`src/rtl/lockpick_pkg.sv`:
```
// lockpick_pkg: shared constants and types for the lockpick result framer.
// Status codes, default sync byte, frame overhead and framer state encoding.
package lockpick_pkg;

    localparam logic [1:0] ST_IDLE    = 2'b00;
    localparam logic [1:0] ST_ERROR   = 2'b01;
    localparam logic [1:0] ST_WIN     = 2'b10;
    localparam logic [1:0] ST_LOCKOUT = 2'b11;

    localparam logic [7:0] SYNC_BYTE_DEFAULT = 8'hA5;

    // sync + header + checksum around the payload
    localparam int FRAME_OVERHEAD = 3;

    typedef enum logic [2:0] {
        FR_IDLE,
        FR_CAPTURE,
        FR_SEND_SYNC,
        FR_SEND_HDR,
        FR_SEND_PAYLOAD,
        FR_SEND_CHK
    } framer_state_e;

    // Header: low nibble of the frame counter, two zero bits, game status.
    function automatic logic [7:0] make_header(
        input logic [3:0] count_lo,
        input logic [1:0] status
    );
        return {count_lo, 2'b00, status};
    endfunction

endpackage

```
`src/rtl/lockpick_chk_accum.sv`:
```
// lockpick_chk_accum: running frame checksum over header and payload bytes.
// XOR by default; CRC-8 (poly 0x07, init 0, MSB-first) with LOCKPICK_FRAMER_CRC_EN.
module lockpick_chk_accum
    import lockpick_pkg::*;
(
    input  logic       clk,
    input  logic       rst,
    input  logic       clear,
    input  logic       en,
    input  logic [7:0] data,
    output logic [7:0] chk
);

`ifdef LOCKPICK_FRAMER_CRC_EN
    function automatic logic [7:0] chk_step(
        input logic [7:0] acc,
        input logic [7:0] d
    );
        logic [7:0] c;
        c = acc ^ d;
        for (int i = 0; i < 8; i++) begin
            c = c[7] ? ((c << 1) ^ 8'h07) : (c << 1);
        end
        return c;
    endfunction
`else
    function automatic logic [7:0] chk_step(
        input logic [7:0] acc,
        input logic [7:0] d
    );
        return acc ^ d;
    endfunction
`endif

    // Accumulator: cleared at frame start, folds in one byte per enable.
    always_ff @(posedge clk) begin
        if (rst || clear) begin
            chk <= '0;
        end else if (en) begin
            chk <= chk_step(chk, data);
        end
    end

endmodule

```
`src/rtl/lockpick_result_framer.sv`:
```
// lockpick_result_framer: wraps the game core's result bytes into a framed stream.
// Frame: SYNC, header, payload, checksum; LOCKPICK_FRAMER_CRC_EN selects CRC-8 checksum.
module lockpick_result_framer
    import lockpick_pkg::*;
#(
    parameter int         PAYLOAD_BYTES = 16,
    parameter logic [7:0] SYNC_BYTE     = SYNC_BYTE_DEFAULT
)
(
    input  logic       clk,
    input  logic       rst,
    input  logic       in_valid,
    input  logic [7:0] in_data,
    input  logic [1:0] in_status,
    output logic       tx_valid,
    output logic [7:0] tx_data,
    input  logic       tx_ready,
    output logic       frame_busy,
    output logic       overflow,
    output logic [7:0] frame_count
);

    // PAYLOAD_BYTES is expected in 2..32; cnt must reach PAYLOAD_BYTES.
    localparam int CW = $clog2(PAYLOAD_BYTES + 1);
    localparam int IW = $clog2(PAYLOAD_BYTES);
    localparam logic [CW-1:0] LAST_IDX   = CW'(PAYLOAD_BYTES - 1);
    localparam logic [CW-1:0] ALL_LOADED = CW'(PAYLOAD_BYTES);

    framer_state_e state;
    logic [CW-1:0] cnt;
    logic [7:0]    payload [PAYLOAD_BYTES];
    logic [1:0]    status_q;

    logic          tx_fire;
    logic [IW-1:0] sel;
    logic [7:0]    sel_byte;
    logic [7:0]    hdr_byte;
    logic [7:0]    chk;
    logic          acc_clear;
    logic          acc_en;
    logic [7:0]    acc_byte;

    assign tx_fire  = tx_valid && tx_ready;
    assign sel      = (cnt < ALL_LOADED) ? cnt[IW-1:0] : '0;
    assign sel_byte = payload[sel];
    assign hdr_byte = make_header(frame_count[3:0], status_q);

    // Feed the checksum as each header/payload byte is loaded into tx_data,
    // so the sum is complete the moment the last payload byte leaves.
    always_comb begin
        acc_clear = 1'b0;
        acc_en    = 1'b0;
        acc_byte  = hdr_byte;
        unique case (state)
            FR_CAPTURE: begin
                acc_clear = in_valid && (cnt == LAST_IDX);
            end
            FR_SEND_SYNC: begin
                acc_en   = tx_fire;
                acc_byte = hdr_byte;
            end
            FR_SEND_HDR: begin
                acc_en   = tx_fire;
                acc_byte = payload[0];
            end
            FR_SEND_PAYLOAD: begin
                acc_en   = tx_fire && (cnt != ALL_LOADED);
                acc_byte = sel_byte;
            end
            default: begin
                acc_en = 1'b0;
            end
        endcase
    end

    lockpick_chk_accum u_chk (
        .clk   (clk),
        .rst   (rst),
        .clear (acc_clear),
        .en    (acc_en),
        .data  (acc_byte),
        .chk   (chk)
    );

    // Frame FSM: capture payload, then stream sync/header/payload/checksum.
    always_ff @(posedge clk) begin
        if (rst) begin
            state       <= FR_IDLE;
            cnt         <= '0;
            status_q    <= ST_IDLE;
            tx_valid    <= 1'b0;
            tx_data     <= '0;
            frame_busy  <= 1'b0;
            overflow    <= 1'b0;
            frame_count <= '0;
            for (int i = 0; i < PAYLOAD_BYTES; i++) begin
                payload[i] <= '0;
            end
        end else begin
            unique case (state)
                FR_IDLE: begin
                    if (in_valid) begin
                        payload[0] <= in_data;
                        cnt        <= CW'(1);
                        state      <= FR_CAPTURE;
                        frame_busy <= 1'b1;
                    end
                end
                FR_CAPTURE: begin
                    if (in_valid) begin
                        payload[cnt[IW-1:0]] <= in_data;
                        if (cnt == LAST_IDX) begin
                            status_q <= in_status;
                            state    <= FR_SEND_SYNC;
                            tx_valid <= 1'b1;
                            tx_data  <= SYNC_BYTE;
                        end else begin
                            cnt <= cnt + 1'b1;
                        end
                    end
                end
                FR_SEND_SYNC: begin
                    if (in_valid) begin
                        overflow <= 1'b1;
                    end
                    if (tx_fire) begin
                        tx_data <= hdr_byte;
                        state   <= FR_SEND_HDR;
                    end
                end
                FR_SEND_HDR: begin
                    if (in_valid) begin
                        overflow <= 1'b1;
                    end
                    if (tx_fire) begin
                        tx_data <= payload[0];
                        cnt     <= CW'(1);
                        state   <= FR_SEND_PAYLOAD;
                    end
                end
                FR_SEND_PAYLOAD: begin
                    if (in_valid) begin
                        overflow <= 1'b1;
                    end
                    if (tx_fire) begin
                        if (cnt == ALL_LOADED) begin
                            tx_data <= chk;
                            state   <= FR_SEND_CHK;
                        end else begin
                            tx_data <= sel_byte;
                            cnt     <= cnt + 1'b1;
                        end
                    end
                end
                FR_SEND_CHK: begin
                    if (tx_fire) begin
                        tx_valid    <= 1'b0;
                        frame_count <= frame_count + 1'b1;
                        // A byte arriving with the final transfer opens the next frame.
                        if (in_valid) begin
                            payload[0] <= in_data;
                            cnt        <= CW'(1);
                            state      <= FR_CAPTURE;
                        end else begin
                            cnt        <= '0;
                            state      <= FR_IDLE;
                            frame_busy <= 1'b0;
                        end
                    end else if (in_valid) begin
                        overflow <= 1'b1;
                    end
                end
                default: begin
                    state      <= FR_IDLE;
                    tx_valid   <= 1'b0;
                    frame_busy <= 1'b0;
                end
            endcase
        end
    end

endmodule

```
`config.mk`:
```
export PLATFORM = ihp-sg13g2
export DESIGN_NAME = lockpick_result_framer
export DESIGN_NICKNAME = d
export VERILOG_FILES = /design/src/rtl/lockpick_pkg.sv /design/src/rtl/lockpick_chk_accum.sv /design/src/rtl/lockpick_result_framer.sv
export SDC_FILE = /design/constraint.sdc
export NUM_CORES = 1
export LEC_CHECK = 0
export BUFFER_PORTS_ARGS = -buffer_cell sg13g2_buf_1
export CORE_MARGIN = 22
export CORE_UTILIZATION = 56
export DETAILED_ROUTE_END_ITERATION = 16
export GPL_ROUTABILITY_DRIVEN = 1
export PLACE_DENSITY_LB_ADDON = 0.2
export SETUP_SLACK_MARGIN = 0.4
export SKIP_CTS_REPAIR_TIMING = 1
export SYNTH_ARGS = -nofsm -noshare
export SYNTH_HDL_FRONTEND = slang
export SYNTH_SLANG_ARGS = --single-unit
```
`constraint.sdc`:
```
create_clock -name clk -period 1.3 [get_ports clk]
set_input_delay 0.065 -clock clk [delete_from_list [all_inputs] [get_ports clk]]
set_output_delay 0.065 -clock clk [all_outputs]
set_load 0.02 [all_outputs]
```
Word level (Yosys, flattened, before mapping)
Memory sizes are Yosys's and may differ from the RTL's.
Cells that the tools add are included.

cells by class
  muxes and demuxes = 59
  bitwise gates (word level) = 5
  add/subtract/negate cells = 2
  reductions and logical operators = 21
  order comparisons = 1
  equal/unequal tests = 20

operators with widths
  kind                                                              number
  8-bit 2-to-1 mux                                                  9
  5-bit 2-to-1 mux                                                  7
  8-bit one-hot mux with 4 select lines                             1
  1-bit 2-to-1 mux                                                  25
  5-bit one-hot mux with 5 select lines                             1
  3-bit 2-to-1 mux                                                  8
  2-bit != test (second input constant)                             12
  3-bit one-hot mux with 6 select lines                             1
  8-bit one-hot mux with 2 select lines                             1
  8-bit AND reduction                                               2
  8-bit by 1-bit adder with 8-bit output (second input constant)    1
  4-bit 2-to-1 mux                                                  2
  4-bit AND reduction                                               2
  4-bit OR reduction                                                2
  8-bit OR reduction                                                1
  8-bit bitwise XOR                                                 1
  3-bit by 2-bit == test with 1-bit output (second input constant)  2
  3-bit == test (second input constant)                             2
  1-bit one-hot mux with 3 select lines                             2
  6-bit AND reduction                                               1
  5-bit by 1-bit adder with 5-bit output (second input constant)    1
  5-bit by 4-bit == test with 1-bit output (second input constant)  1
  5-bit == test (second input constant)                             1
  5-bit < comparator (second input constant)                        1
  15 further kinds                                                  21

storage, ports and cells
  input bits = 14
  word-level logic and storage cells = 118
  memory bits (writable) = 128
  memories kept = 1
  bits in registers = 37

memory list
  name     words  bits a word  read ports  clocked after memory_dff  write ports  line                          text
  payload  16     8            2           0                         16           lockpick_result_framer.sv:31  logic [7:0] payload [PAYLOAD_BYTES];

Logic depth before layout (Yosys ltp)
Gate-level depths: netlist (run 1).

  depth in word-level cells = 7
  gate-level depth with buffers = 10

By module
A second synthesis (run 1) with hierarchy kept.

unflattened totals
  cells, all modules = 1,011
  area total of the unflattened synthesis = 17,047.0 µm²

by module, submodules not included
  module                  area each (µm²)  times used  cells each
  lockpick_result_framer  16,353.9         1           976
  lockpick_chk_accum      693.1            1           35

Worst setup path after synthesis (run 1)
OpenSTA, ideal clock, no wires.

  kind = register -> register
  start = register tx_valid
  end = register frame_count[7]
  stages on the path, launching flop included = 10
  buffers on the path = 3
  library setup time = 0.122 ns
  data arrival time = 1.224 ns
  clock period less this slack = 1.346 ns
  required time = 1.178 ns
  slack = -0.046 ns
  cell sequence = dfrbpq_1 > and2_1 > buf_1 > and4_1 > buf_2 > and4_1 > buf_1 > nand4_1 > xor2_1 > nor2_1

on the way
  longest elaborated chain between the ends = 2

ends and longest elaborated chain
  item                           line                           text
  start: declaration             lockpick_result_framer.sv:15   output logic tx_valid,
  start signal: assignment       lockpick_result_framer.sv:91   tx_valid <= 1'b0;
  start signal: assignment       lockpick_result_framer.sv:115  tx_valid <= 1'b1;
  start signal: assignment       lockpick_result_framer.sv:157  tx_valid <= 1'b0;
  1-bit logical AND              lockpick_result_framer.sv:43   assign tx_fire = tx_valid && tx_ready;
  2-bit AND reduction (no line)  n/a
  end signal: assignment         lockpick_result_framer.sv:158  frame_count <= frame_count + 1'b1;
  end: declaration               lockpick_result_framer.sv:20   output logic [7:0] frame_count

No other way between the ends.
A chain may end at the register's enable or synchronous reset.

Final worst setup path (run 1)
  start = register cnt[4]
  end = register tx_data[1]

on the way
  longest elaborated chain between the ends = 6

ends and longest elaborated chain
  item                                   line                           text
  start: declaration                     lockpick_result_framer.sv:30   logic [CW-1:0] cnt;
  start signal: assignment               lockpick_result_framer.sv:118  cnt <= cnt + 1'b1;
  start signal: assignment               lockpick_result_framer.sv:151  cnt <= cnt + 1'b1;
  5-bit < comparator                     lockpick_result_framer.sv:44   assign sel = (cnt < ALL_LOADED) ? cnt[IW-1:0] : '0;
  4-bit 2-to-1 mux                       lockpick_result_framer.sv:44
  memory 16 x 8 bit                      n/a
  8-bit 2-to-1 mux                       lockpick_result_framer.sv:146  if (cnt == ALL_LOADED) begin
  8-bit 2-to-1 mux                       lockpick_result_framer.sv:145  if (tx_fire) begin
  8-bit one-hot mux with 4 select lines  lockpick_result_framer.sv:100  unique case (state)
  end signal: assignment                 lockpick_result_framer.sv:127  tx_data <= hdr_byte;
  end signal: assignment                 lockpick_result_framer.sv:147  tx_data <= chk;
  end signal: assignment                 lockpick_result_framer.sv:150  tx_data <= sel_byte;
  end: declaration                       lockpick_result_framer.sv:16   output logic [7:0] tx_data,

Several ways; a longest one is shown, not always the timed one. The select of a mux whose other input is x is not followed.

==> flow_summary.yaml, run 1 <==
outcome:
  run_status: "complete, but fails checks"
  violations: "fanout limit, setup timing"
cells_and_area:
  num_antenna_cells: 0
  area.growth.synth_to_final_pct: 31.01
  final_common_cell: "sg13g2_buf_1"
  utilization: 0.7464
  drive_above_1_share: 0.1768
  commonest_cells_after_routing_fill_and_taps_aside: "173 x sg13g2_buf_1, 165 x sg13g2_tiehi, 157 x sg13g2_dfrbpq_1, 156 x sg13g2_mux2_1, 133 x sg13g2_nor2b_1"
  layout.nets: 1413
  num-fill-cells: 1303
global_route:
  global_route.usage.metal3: 0.1605
  first_global_vias: 8296
  grt.total_usage: 0.1022
  grt_most_used_layer: "Metal2"
  grt_max_degree: 17
  grt-ovfl-total: 0
  grt_first_pass_wirelength_um: 56820
  grtUsagemetal2: 0.2554
  grt_util_metal4: 0.004026
  number_of_antenna_violations_at_the_first_check_in_global_routing: 0
routing:
  detail_route.iter0.violations: 444
  wirelength_um: 38810
  first_pass_iters: 5
  antenna_left: 0
  drc: 0
  vias: 8354
  wl_per_cell_um: 27.67
  post_drt_via_cell_ratio: 5.954
job:
  max_cap_violations: 0
critical_path:
  cp.arrival_ps: 1730
  startpoint_type: "register"
  crit_path_max_fanout: 6
  end_kind: "register"
  timing.critical_path.required_ps: 1550
  ws_path_type: "reg2reg"
sta:
  final_period_minus_worst_setup_slack_ps: 1485
  setup_repair_after_global_routing_missed_its_margin: "true"
  share_of_the_clock_period_used_by_the_worst_path_after_layout: 1.142
  report.final.slew_viol_count: 0
  tns_ps: -2500
  timing.slew.headroom: 0.8624
  hold_violations: 0
  final.hold.worst_slack_ps: 109.5
  fmaxAchievable_mhz: 673.5
  finalClockSkew_ps: 10.02
  timing_worst_slew_pin_value_ps: 345.0
  fanout_violations: 1
  worst_slack_ps: -184.8
  report.final.setup_viol: 26
power_and_ir_drop:
  peakVddDrop_mv: 35.72
  powerDensity_nw_per_um2: 579.0
  static_leak_nw: 661.8
die:
  rows: 46
  total_i_o_pin_count: 33
  floorplan.initialDensity: 0.5697
  floorplan.tapcells: 0
  die_area_um2: 48740
  die_y_um: 220.8
  fp.coreArea_um2: 30710
  die-width_um: 220.8
placement:
  place_congestion: 0.5181
  dpl.hpwl_um: 28090
  numPortBuffers: 32
yosys:
  syn_inst: 989
  synth_cell_types: 37
  ys_ff_latch: 165
  post_synthesis_mean_instance_area_um2: 17.69
  synth_largest_area_cell: "sg13g2_dfrbpq_1"
  netlist.area_leader.share: 0.4620
  synth.yosys.seq_area_share: 0.4620
  netlist_area_um2: 17500
  netlist_top_cells_area: "sg13g2_dfrbpq_1 46%, sg13g2_mux2_1 16%, sg13g2_nor2b_1 7.2%"
  synth_warnings: 1
cts:
  cts.sinks: 165
  cts_root_buffer: "sg13g2_buf_8"
  cts_max_path_buffers: 3
  clk_latency_ps: 380
  h-tree-depth: 5
  tritoncts: "built"
  clock_buffer_count_from_cts: 49
  cts.clk_slew.worst_paths_ps: 30
hold_path:
  hp-class: "in2reg"
## logic make-up (layout without fill, tap and decap cells)
family / count (synthesis) / count (layout) / synth area share
simple gates: 412 / 412 / 0.2138
mux: 168 / 168 / 0.1879
flops: 165 / 165 / 0.4620
buf+inv: 123 / 373 / 0.06149
compound gates: 111 / 111 / 0.06697
xor+xnor: 9 / 9 / 0.007466
other cells: 1 / 165 / 0.0004148
## sequential cells by signal, summed over array words and instances, names as in the netlist
name / cells
frame_count: 8
payload: 128
tx_valid: 1
u_chk.chk: 8
status_q: 2
cnt: 5
frame_busy: 1
state: 3
overflow: 1
tx_data: 8
## per-layer routing
metal / share of wire / wire length [um]
Metal2: 0.52 / 20290
Metal3: 0.42 / 16210
Metal4: 0.057 / 2212
Metal5: 0.0028 / 108
## Yosys cell counts
cell type,number
sg13g2_buf_1,62
sg13g2_nand3_1,38
sg13g2_nor2_1,65
sg13g2_tiehi,1
sg13g2_nand3b_1,6
sg13g2_a21oi_1,42
sg13g2_buf_4,18
sg13g2_dfrbpq_1,165
sg13g2_or4_1,2
sg13g2_a221oi_1,21
sg13g2_nand2b_2,1
sg13g2_nor3_1,18
sg13g2_nand4_1,15
sg13g2_nor4_2,1
sg13g2_nand2_1,45
sg13g2_nor4_1,8
sg13g2_mux2_1,156
sg13g2_or2_1,13
sg13g2_a21o_1,8
sg13g2_xnor2_1,3
sg13g2_nor2_2,2
sg13g2_nor2b_2,2
sg13g2_xor2_1,6
sg13g2_a22oi_1,9
sg13g2_nand2b_1,26
sg13g2_buf_2,21
sg13g2_inv_1,19
sg13g2_and2_1,9
sg13g2_and4_1,11
sg13g2_and3_1,4
sg13g2_mux4_1,12
sg13g2_or3_1,6
sg13g2_a21oi_2,1
sg13g2_o21ai_1,30
sg13g2_buf_8,3
sg13g2_nand2_2,2
sg13g2_nor2b_1,138
## critical path, cell delays in order (launching register included)
cell	delay, ps
sg13g2_dfrbpq_1	220
sg13g2_nand3b_1	160
sg13g2_buf_4	120
sg13g2_buf_8	90
sg13g2_nand2b_1	120
sg13g2_and4_1	140
sg13g2_a221oi_1	210
sg13g2_buf_2	150
sg13g2_a221oi_1	80
sg13g2_a21oi_1	80
## path summary, 6_finish.rpt
kind                    startpoint                      end  slack, ps  cells past startpoint
max            cnt[4]$_SDFFE_PP0P_  tx_data[1]$_SDFFE_PP0P_       -180                      9
min                       tx_ready    state[2]$_SDFFE_PP0P_        110                      5
max reg2reg    cnt[4]$_SDFFE_PP0P_  tx_data[1]$_SDFFE_PP0P_       -180                      9
min reg2reg  overflow$_SDFFE_PP0P_    overflow$_SDFFE_PP0P_        310                      2
## cell type report
class	count	area [um^2]	share of cell area
clock buffer	50	1511	0.06593
inverter	19	107.1	0.004670
multi-input combinational	700	8633	0.3766
tie	165	1198	0.05224
clock inverter	5	27.22	0.001187
sequential	165	8098	0.3532
timing repair buffer	299	3351	0.1462
## metrics by stage
step | setup slack [ps] | cell area (um^2) | power, mW | std cells
floorplan | 38.02 | 19050 | 7.576 | 1153
global placement | -197.7 | 20030 | 7.774 | 1294
detailed placement | -198.9 | 20030 | 7.785 | 1294
CTS | -217.0 | 21570 | 13.16 | 1349
global route | -286.6 | 22920 | 13.57 | 1403
finish | -184.8 | 22920 | 13.27 | 1403
## report_power, final
group          switching (mW)  total (mW)  internal [mW]
sequential             0.0692        7.05           6.98
combinational           0.449       0.806          0.356
clock                    1.75        5.42           3.67
total                    2.27        13.3           11.0
(Power assumes the default switching activity.)
==> inputs of run 2 (changes only) <==
Settings changed: PLACE_DENSITY set to 0.74, PLACE_DENSITY_LB_ADDON 0.2 to unset.
==> run 2 against run 1 <==
Compared with the run above: the run still ends with fanout limit, setup timing unresolved; sequential share of layout area rose by 0.67 points; largest power group unchanged; register-to-register slack improved by 50 ps; critical path type unchanged; count of clock-buffer cells in the layout did not move; highest routed layer unchanged; power fell by 0.42%.
==> flow_summary.yaml, run 2 (synthesized netlist as in run 1, its figures left out) <==
cells_and_area:
  num_antenna_cells: 0
  drive_above_1_share: 0.1765
  final_common_cell: "sg13g2_tiehi"
  layout.nets: 1387
  largest_reg_flops: 128
  max_flop_register: "payload"
  commonest_cells_after_routing_fill_and_taps_aside: "165 x sg13g2_tiehi, 157 x sg13g2_buf_1, 157 x sg13g2_dfrbpq_1, 156 x sg13g2_mux2_1, 133 x sg13g2_nor2b_1"
  final_cell_area_um2: 22500
  non_filler_cells_in_the_finished_layout: 1377
  area.growth.synth_to_final_pct: 28.57
sta:
  timing_worst_slew_pin_value_ps: 359.3
  worst_slack_ps: -133.1
  report.final.slew_viol_count: 0
  final_period_minus_worst_setup_slack_ps: 1433
  tns_ps: -1554
  hold_violations: 0
  finalClockSkew_ps: 12.31
  timing.slew.headroom: 0.8567
  fanout_violations: 1
  share_of_the_clock_period_used_by_the_worst_path_after_layout: 1.102
  fmaxAchievable_mhz: 697.8
  setup_repair_after_global_routing_missed_its_margin: "true"
  report.final.setup_viol: 20
  final.hold.worst_slack_ps: 51.02
global_route:
  grt-ovfl-total: 0
  first_global_vias: 8101
  grt.total_usage: 0.1015
  grt_first_pass_wirelength_um: 56230
  grt_max_degree: 17
  number_of_antenna_violations_at_the_first_check_in_global_routing: 0
cts:
  h-tree-depth: 5
  cts.sinks: 165
  cts.clk_slew.worst_paths_ps: 30
  cts_root_buffer: "sg13g2_buf_8"
  clk_latency_ps: 380
  clock_buffer_count_from_cts: 49
  tritoncts: "built"
  cts_max_path_buffers: 3
outcome:
  run_status: "complete, but fails checks"
  violations: "fanout limit, setup timing"
die:
  floorplan.initialDensity: 0.5697
  rows: 46
  floorplan.tapcells: 0
  die_area_um2: 48740
  fp.coreArea_um2: 30710
  die-width_um: 220.8
  die_y_um: 220.8
  total_i_o_pin_count: 33
placement:
  dpl.hpwl_um: 28050
  place_congestion: 0.4798
  numPortBuffers: 32
  detailed_place.area_um2: 19750
  dp_cells: 1270
critical_path:
  startpoint_type: "register"
  ws_path_type: "reg2reg"
  r2r.worst_path.cells: 8
  setup.worst_path.start: "cnt[2]$_SDFFE_PP0P_"
  end_kind: "register"
  timing.critical_path.required_ps: 1540
  timing.critical_path.cells: "buf_4 -> mux2_1 -> a221oi_1 -> or2_1 -> a221oi_1 -> buf_2 -> a221oi_1 -> a21oi_1"
  cp.arrival_ps: 1680
  crit-reg2reg-launch: "cnt[2]$_SDFFE_PP0P_"
  cpMaxStageDelayCell: "sg13g2_dfrbpq_2"
  worst_path_max_stage_delay_ps: 210
  cpMostUsedCell: "sg13g2_a221oi_1"
  crit_path_max_fanout: 7
hold_path:
  worstHoldStart: "in_data[3]"
  hp-class: "in2reg"
  hold-path-cell-count: 2
power_and_ir_drop:
  peakVddDrop_mv: 11.61
  static_leak_nw: 684.1
  fin_total_pwr_mw: 13.22
  powerDensity_nw_per_um2: 587.5
routing:
  antenna_left: 0
  post_drt_via_cell_ratio: 6.030
  wl_per_cell_um: 27.78
  detail_route.iter0.violations: 495
  wirelength_um: 38260
  first_pass_iters: 5
  vias: 8303
  drc: 0
job:
  max_cap_violations: 0
-- run 2: changes by cell type in the layout (fill, tap and decap cells not counted), moves of 4 or more --
| cell | delta |
|---|---|
| sg13g2_nand2_1 | +4 |
| sg13g2_buf_2 | +7 |
| sg13g2_nand2_2 | -4 |
| sg13g2_buf_8 | -16 |
| sg13g2_buf_1 | -16 |
-- run 2: critical path, delay by kind of cell, from the launching register on --
family	cells	cell delay, ps
AND/OR/NAND/NOR	1	150
AO/OA/AOI/OAI	4	530
buffers and inverters	2	250
multiplexers	1	170
flip-flops	1	210
-- run 2: final cells by class --
class                   count  area (um^2)
flip-flops and latches    165         8098
inverters                  19        112.5
multi-input cells         700         8647
fillers                  1302         8217
clock inverters             5        27.22
clock buffers              50         1511
tie cells                 165         1198
repair buffers            273         2903
-- run 2: final timing paths --
kind                                 endpoint  slack, ps
hold reg to reg         overflow$_SDFFE_PP0P_        310
setup / recovery      tx_data[1]$_SDFFE_PP0P_       -130
setup reg to reg      tx_data[1]$_SDFFE_PP0P_       -130
hold / removal    payload[7][3]$_SDFFCE_PN0P_         50
-- run 2: power by group --
part | switching, mW | internal, mW | total [mW]
combinational | 0.448 | 0.328 | 0.776
clock | 1.72 | 3.67 | 5.39
sequential | 0.0708 | 6.98 | 7.05
-- run 2: stage by stage --
step                      setup slack, ps    util
after floorplan                     38.02       -
after global placement             -167.9  0.6431
after detailed placement           -199.7  0.6431
after CTS                          -216.3  0.6932
after global routing               -244.2  0.7325
final                              -133.1  0.7325
-- run 2: per-layer routing --
layer   share of wire  track usage  routed length [um]  up-vias
Metal5         0.0014            0                  55        -
Metal4          0.056     0.005765                2156        8
Metal3           0.43       0.1591               16410      306
Metal2           0.51       0.2521               19640     3832
Metal1              -            -                   -     4157
==> inputs of run 3 (changes only) <==
Settings changed: CELL_PAD_IN_SITES_DETAIL_PLACEMENT set to 0, CELL_PAD_IN_SITES_GLOBAL_PLACEMENT set to 1, CORE_UTILIZATION 56 to 46.
==> run 3 against run 2 <==
Compared with the run above: the flow still finishes with violations (fanout limit, setup timing); critical path depth up 2; global-route usage down 1.3 points; via count down 1.6%; count of clock-buffer cells in the layout unchanged; largest cell class unchanged.
==> flow_summary.yaml, run 3 (synthesized netlist as in run 1, its figures left out) <==
outcome:
  run_status: "complete, but fails checks"
  violations: "fanout limit, setup timing"
die:
  floorplan.tapcells: 0
  die_y_um: 239.0
  fp.coreArea_um2: 37570
  rows: 51
  total_i_o_pin_count: 33
  die-width_um: 239.0
  die_area_um2: 57140
  floorplan.initialDensity: 0.4658
cts:
  cts.clk_slew.worst_paths_ps: 30
  cts.sinks: 165
  cts_max_path_buffers: 3
  h-tree-depth: 5
  clock_buffer_count_from_cts: 49
  clk_latency_ps: 370
  tritoncts: "built"
  cts_root_buffer: "sg13g2_buf_8"
sta:
  worst_slack_ps: -128.1
  final_period_minus_worst_setup_slack_ps: 1428
  timing.slew.headroom: 0.8835
  setup_repair_after_global_routing_missed_its_margin: "true"
  fmaxAchievable_mhz: 700.2
  finalClockSkew_ps: 8.063
  report.final.slew_viol_count: 0
  timing_worst_slew_pin_value_ps: 292.1
  fanout_violations: 1
  hold_violations: 0
  report.final.setup_viol: 25
  share_of_the_clock_period_used_by_the_worst_path_after_layout: 1.099
  final.hold.worst_slack_ps: 34.96
power_and_ir_drop:
  powerDensity_nw_per_um2: 586.6
  static_leak_nw: 1084
  peakVddDrop_mv: 29.43
placement:
  dp_cells: 1289
  numPortBuffers: 32
  dpl.hpwl_um: 29110
  detailed_place.area_um2: 20030
  place_congestion: 0.4900
cells_and_area:
  layout.nets: 1397
  drive_above_1_share: 0.1622
  largest_reg_flops: 128
  final_common_cell: "sg13g2_buf_1"
  final_cell_area_um2: 22570
  area.growth.synth_to_final_pct: 29.00
  max_flop_register: "payload"
  commonest_cells_after_routing_fill_and_taps_aside: "179 x sg13g2_buf_1, 165 x sg13g2_tiehi, 156 x sg13g2_mux2_1, 154 x sg13g2_dfrbpq_1, 134 x sg13g2_nor2b_1"
  num_antenna_cells: 0
  non_filler_cells_in_the_finished_layout: 1387
job:
  max_cap_violations: 0
global_route:
  first_global_vias: 8284
  grt_first_pass_wirelength_um: 58360
  number_of_antenna_violations_at_the_first_check_in_global_routing: 0
  grt-ovfl-total: 0
  grt_max_degree: 17
  grt.total_usage: 0.08830
routing:
  vias: 8167
  detail_route.iter0.violations: 392
  first_pass_iters: 4
  wl_per_cell_um: 27.92
  post_drt_via_cell_ratio: 5.888
  drc: 0
  wirelength_um: 38730
  antenna_left: 0
critical_path:
  end_kind: "register"
  ws_path_type: "reg2reg"
  crit_path_max_fanout: 8
  crit-reg2reg-launch: "cnt[2]$_SDFFE_PP0P_"
  timing.critical_path.required_ps: 1550
  startpoint_type: "register"
  r2r.worst_path.cells: 10
  cp.arrival_ps: 1680
  r2r_slack_ps: -130
  timing.rr.end: "u_chk.chk[2]$_SDFFE_PP0P_"
hold_path:
  hp-class: "in2reg"
  timing.hold.worst_endpoint: "payload[5][2]$_SDFFCE_PN0P_"
  hold-path-cell-count: 2
  worstHoldStart: "in_data[2]"
-- run 3: per-stage QoR --
step	utilization	TNS (ps)	power [mW]	worst slack [ps]
3_3_place_gp	0.5330	-2237	7.803	-267.3
3_5_place_dp	0.5330	-3591	7.804	-291.1
5_1_grt	0.6008	-5226	13.62	-190.7
2_1_floorplan	-	0	7.576	38.02
4_1_cts	0.5740	-4709	13.20	-297.0
6_report	0.6008	-1426	13.24	-128.1
-- run 3: cell type report --
class,instances,area [um^2]
clock buffers,50,1511
clock inverters,5,27.22
fillers,1952,15000
inverters,19,105.2
multi-input cells,700,8604
flip-flops and latches,165,8103
tie cells,165,1198
repair buffers,283,3025
-- run 3: metal layers --
| metal | vias to the layer above | wire [um] | track usage |
|---|---|---|---|
| Metal5 | - | 23 | 0 |
| Metal4 | 3 | 1364 | 0.0005330 |
| Metal1 | 4185 | - | - |
| Metal3 | 208 | 16920 | 0.1409 |
| Metal2 | 3771 | 20420 | 0.2204 |
-- run 3: worst max-delay path by stage --
stage,cells past startpoint,start,to
after detailed placement,8,cnt[0]$_SDFFE_PP0P_,u_chk.chk[2]$_SDFFE_PP0P_
final,10,cnt[2]$_SDFFE_PP0P_,u_chk.chk[2]$_SDFFE_PP0P_
after global placement,8,cnt[0]$_SDFFE_PP0P_,u_chk.chk[2]$_SDFFE_PP0P_
after CTS,8,cnt[0]$_SDFFE_PP0P_,u_chk.chk[2]$_SDFFE_PP0P_
after floorplan,9,state[1]$_SDFFE_PP0P_,u_chk.chk[1]$_SDFFE_PP0P_
after global routing,9,cnt[2]$_SDFFE_PP0P_,tx_data[6]$_SDFFE_PP0P_
-- run 3: report_power, final --
group          total (mW)  switching [mW]  internal, mW
Combinational       0.791           0.443         0.348
Sequential           7.05          0.0666          6.98
Clock                5.40            1.74          3.67
Total                13.2            2.24          11.0
-- run 3: worst max-delay path: stages, from the launching register on --
cell,delay (ps)
sg13g2_dfrbpq_2,210
sg13g2_buf_2,100
sg13g2_buf_8,80
sg13g2_nand2_2,40
sg13g2_nor4_2,50
sg13g2_or2_2,170
sg13g2_buf_8,100
sg13g2_buf_2,90
sg13g2_nor4_1,230
sg13g2_nand4_1,170
sg13g2_nand4_1,60
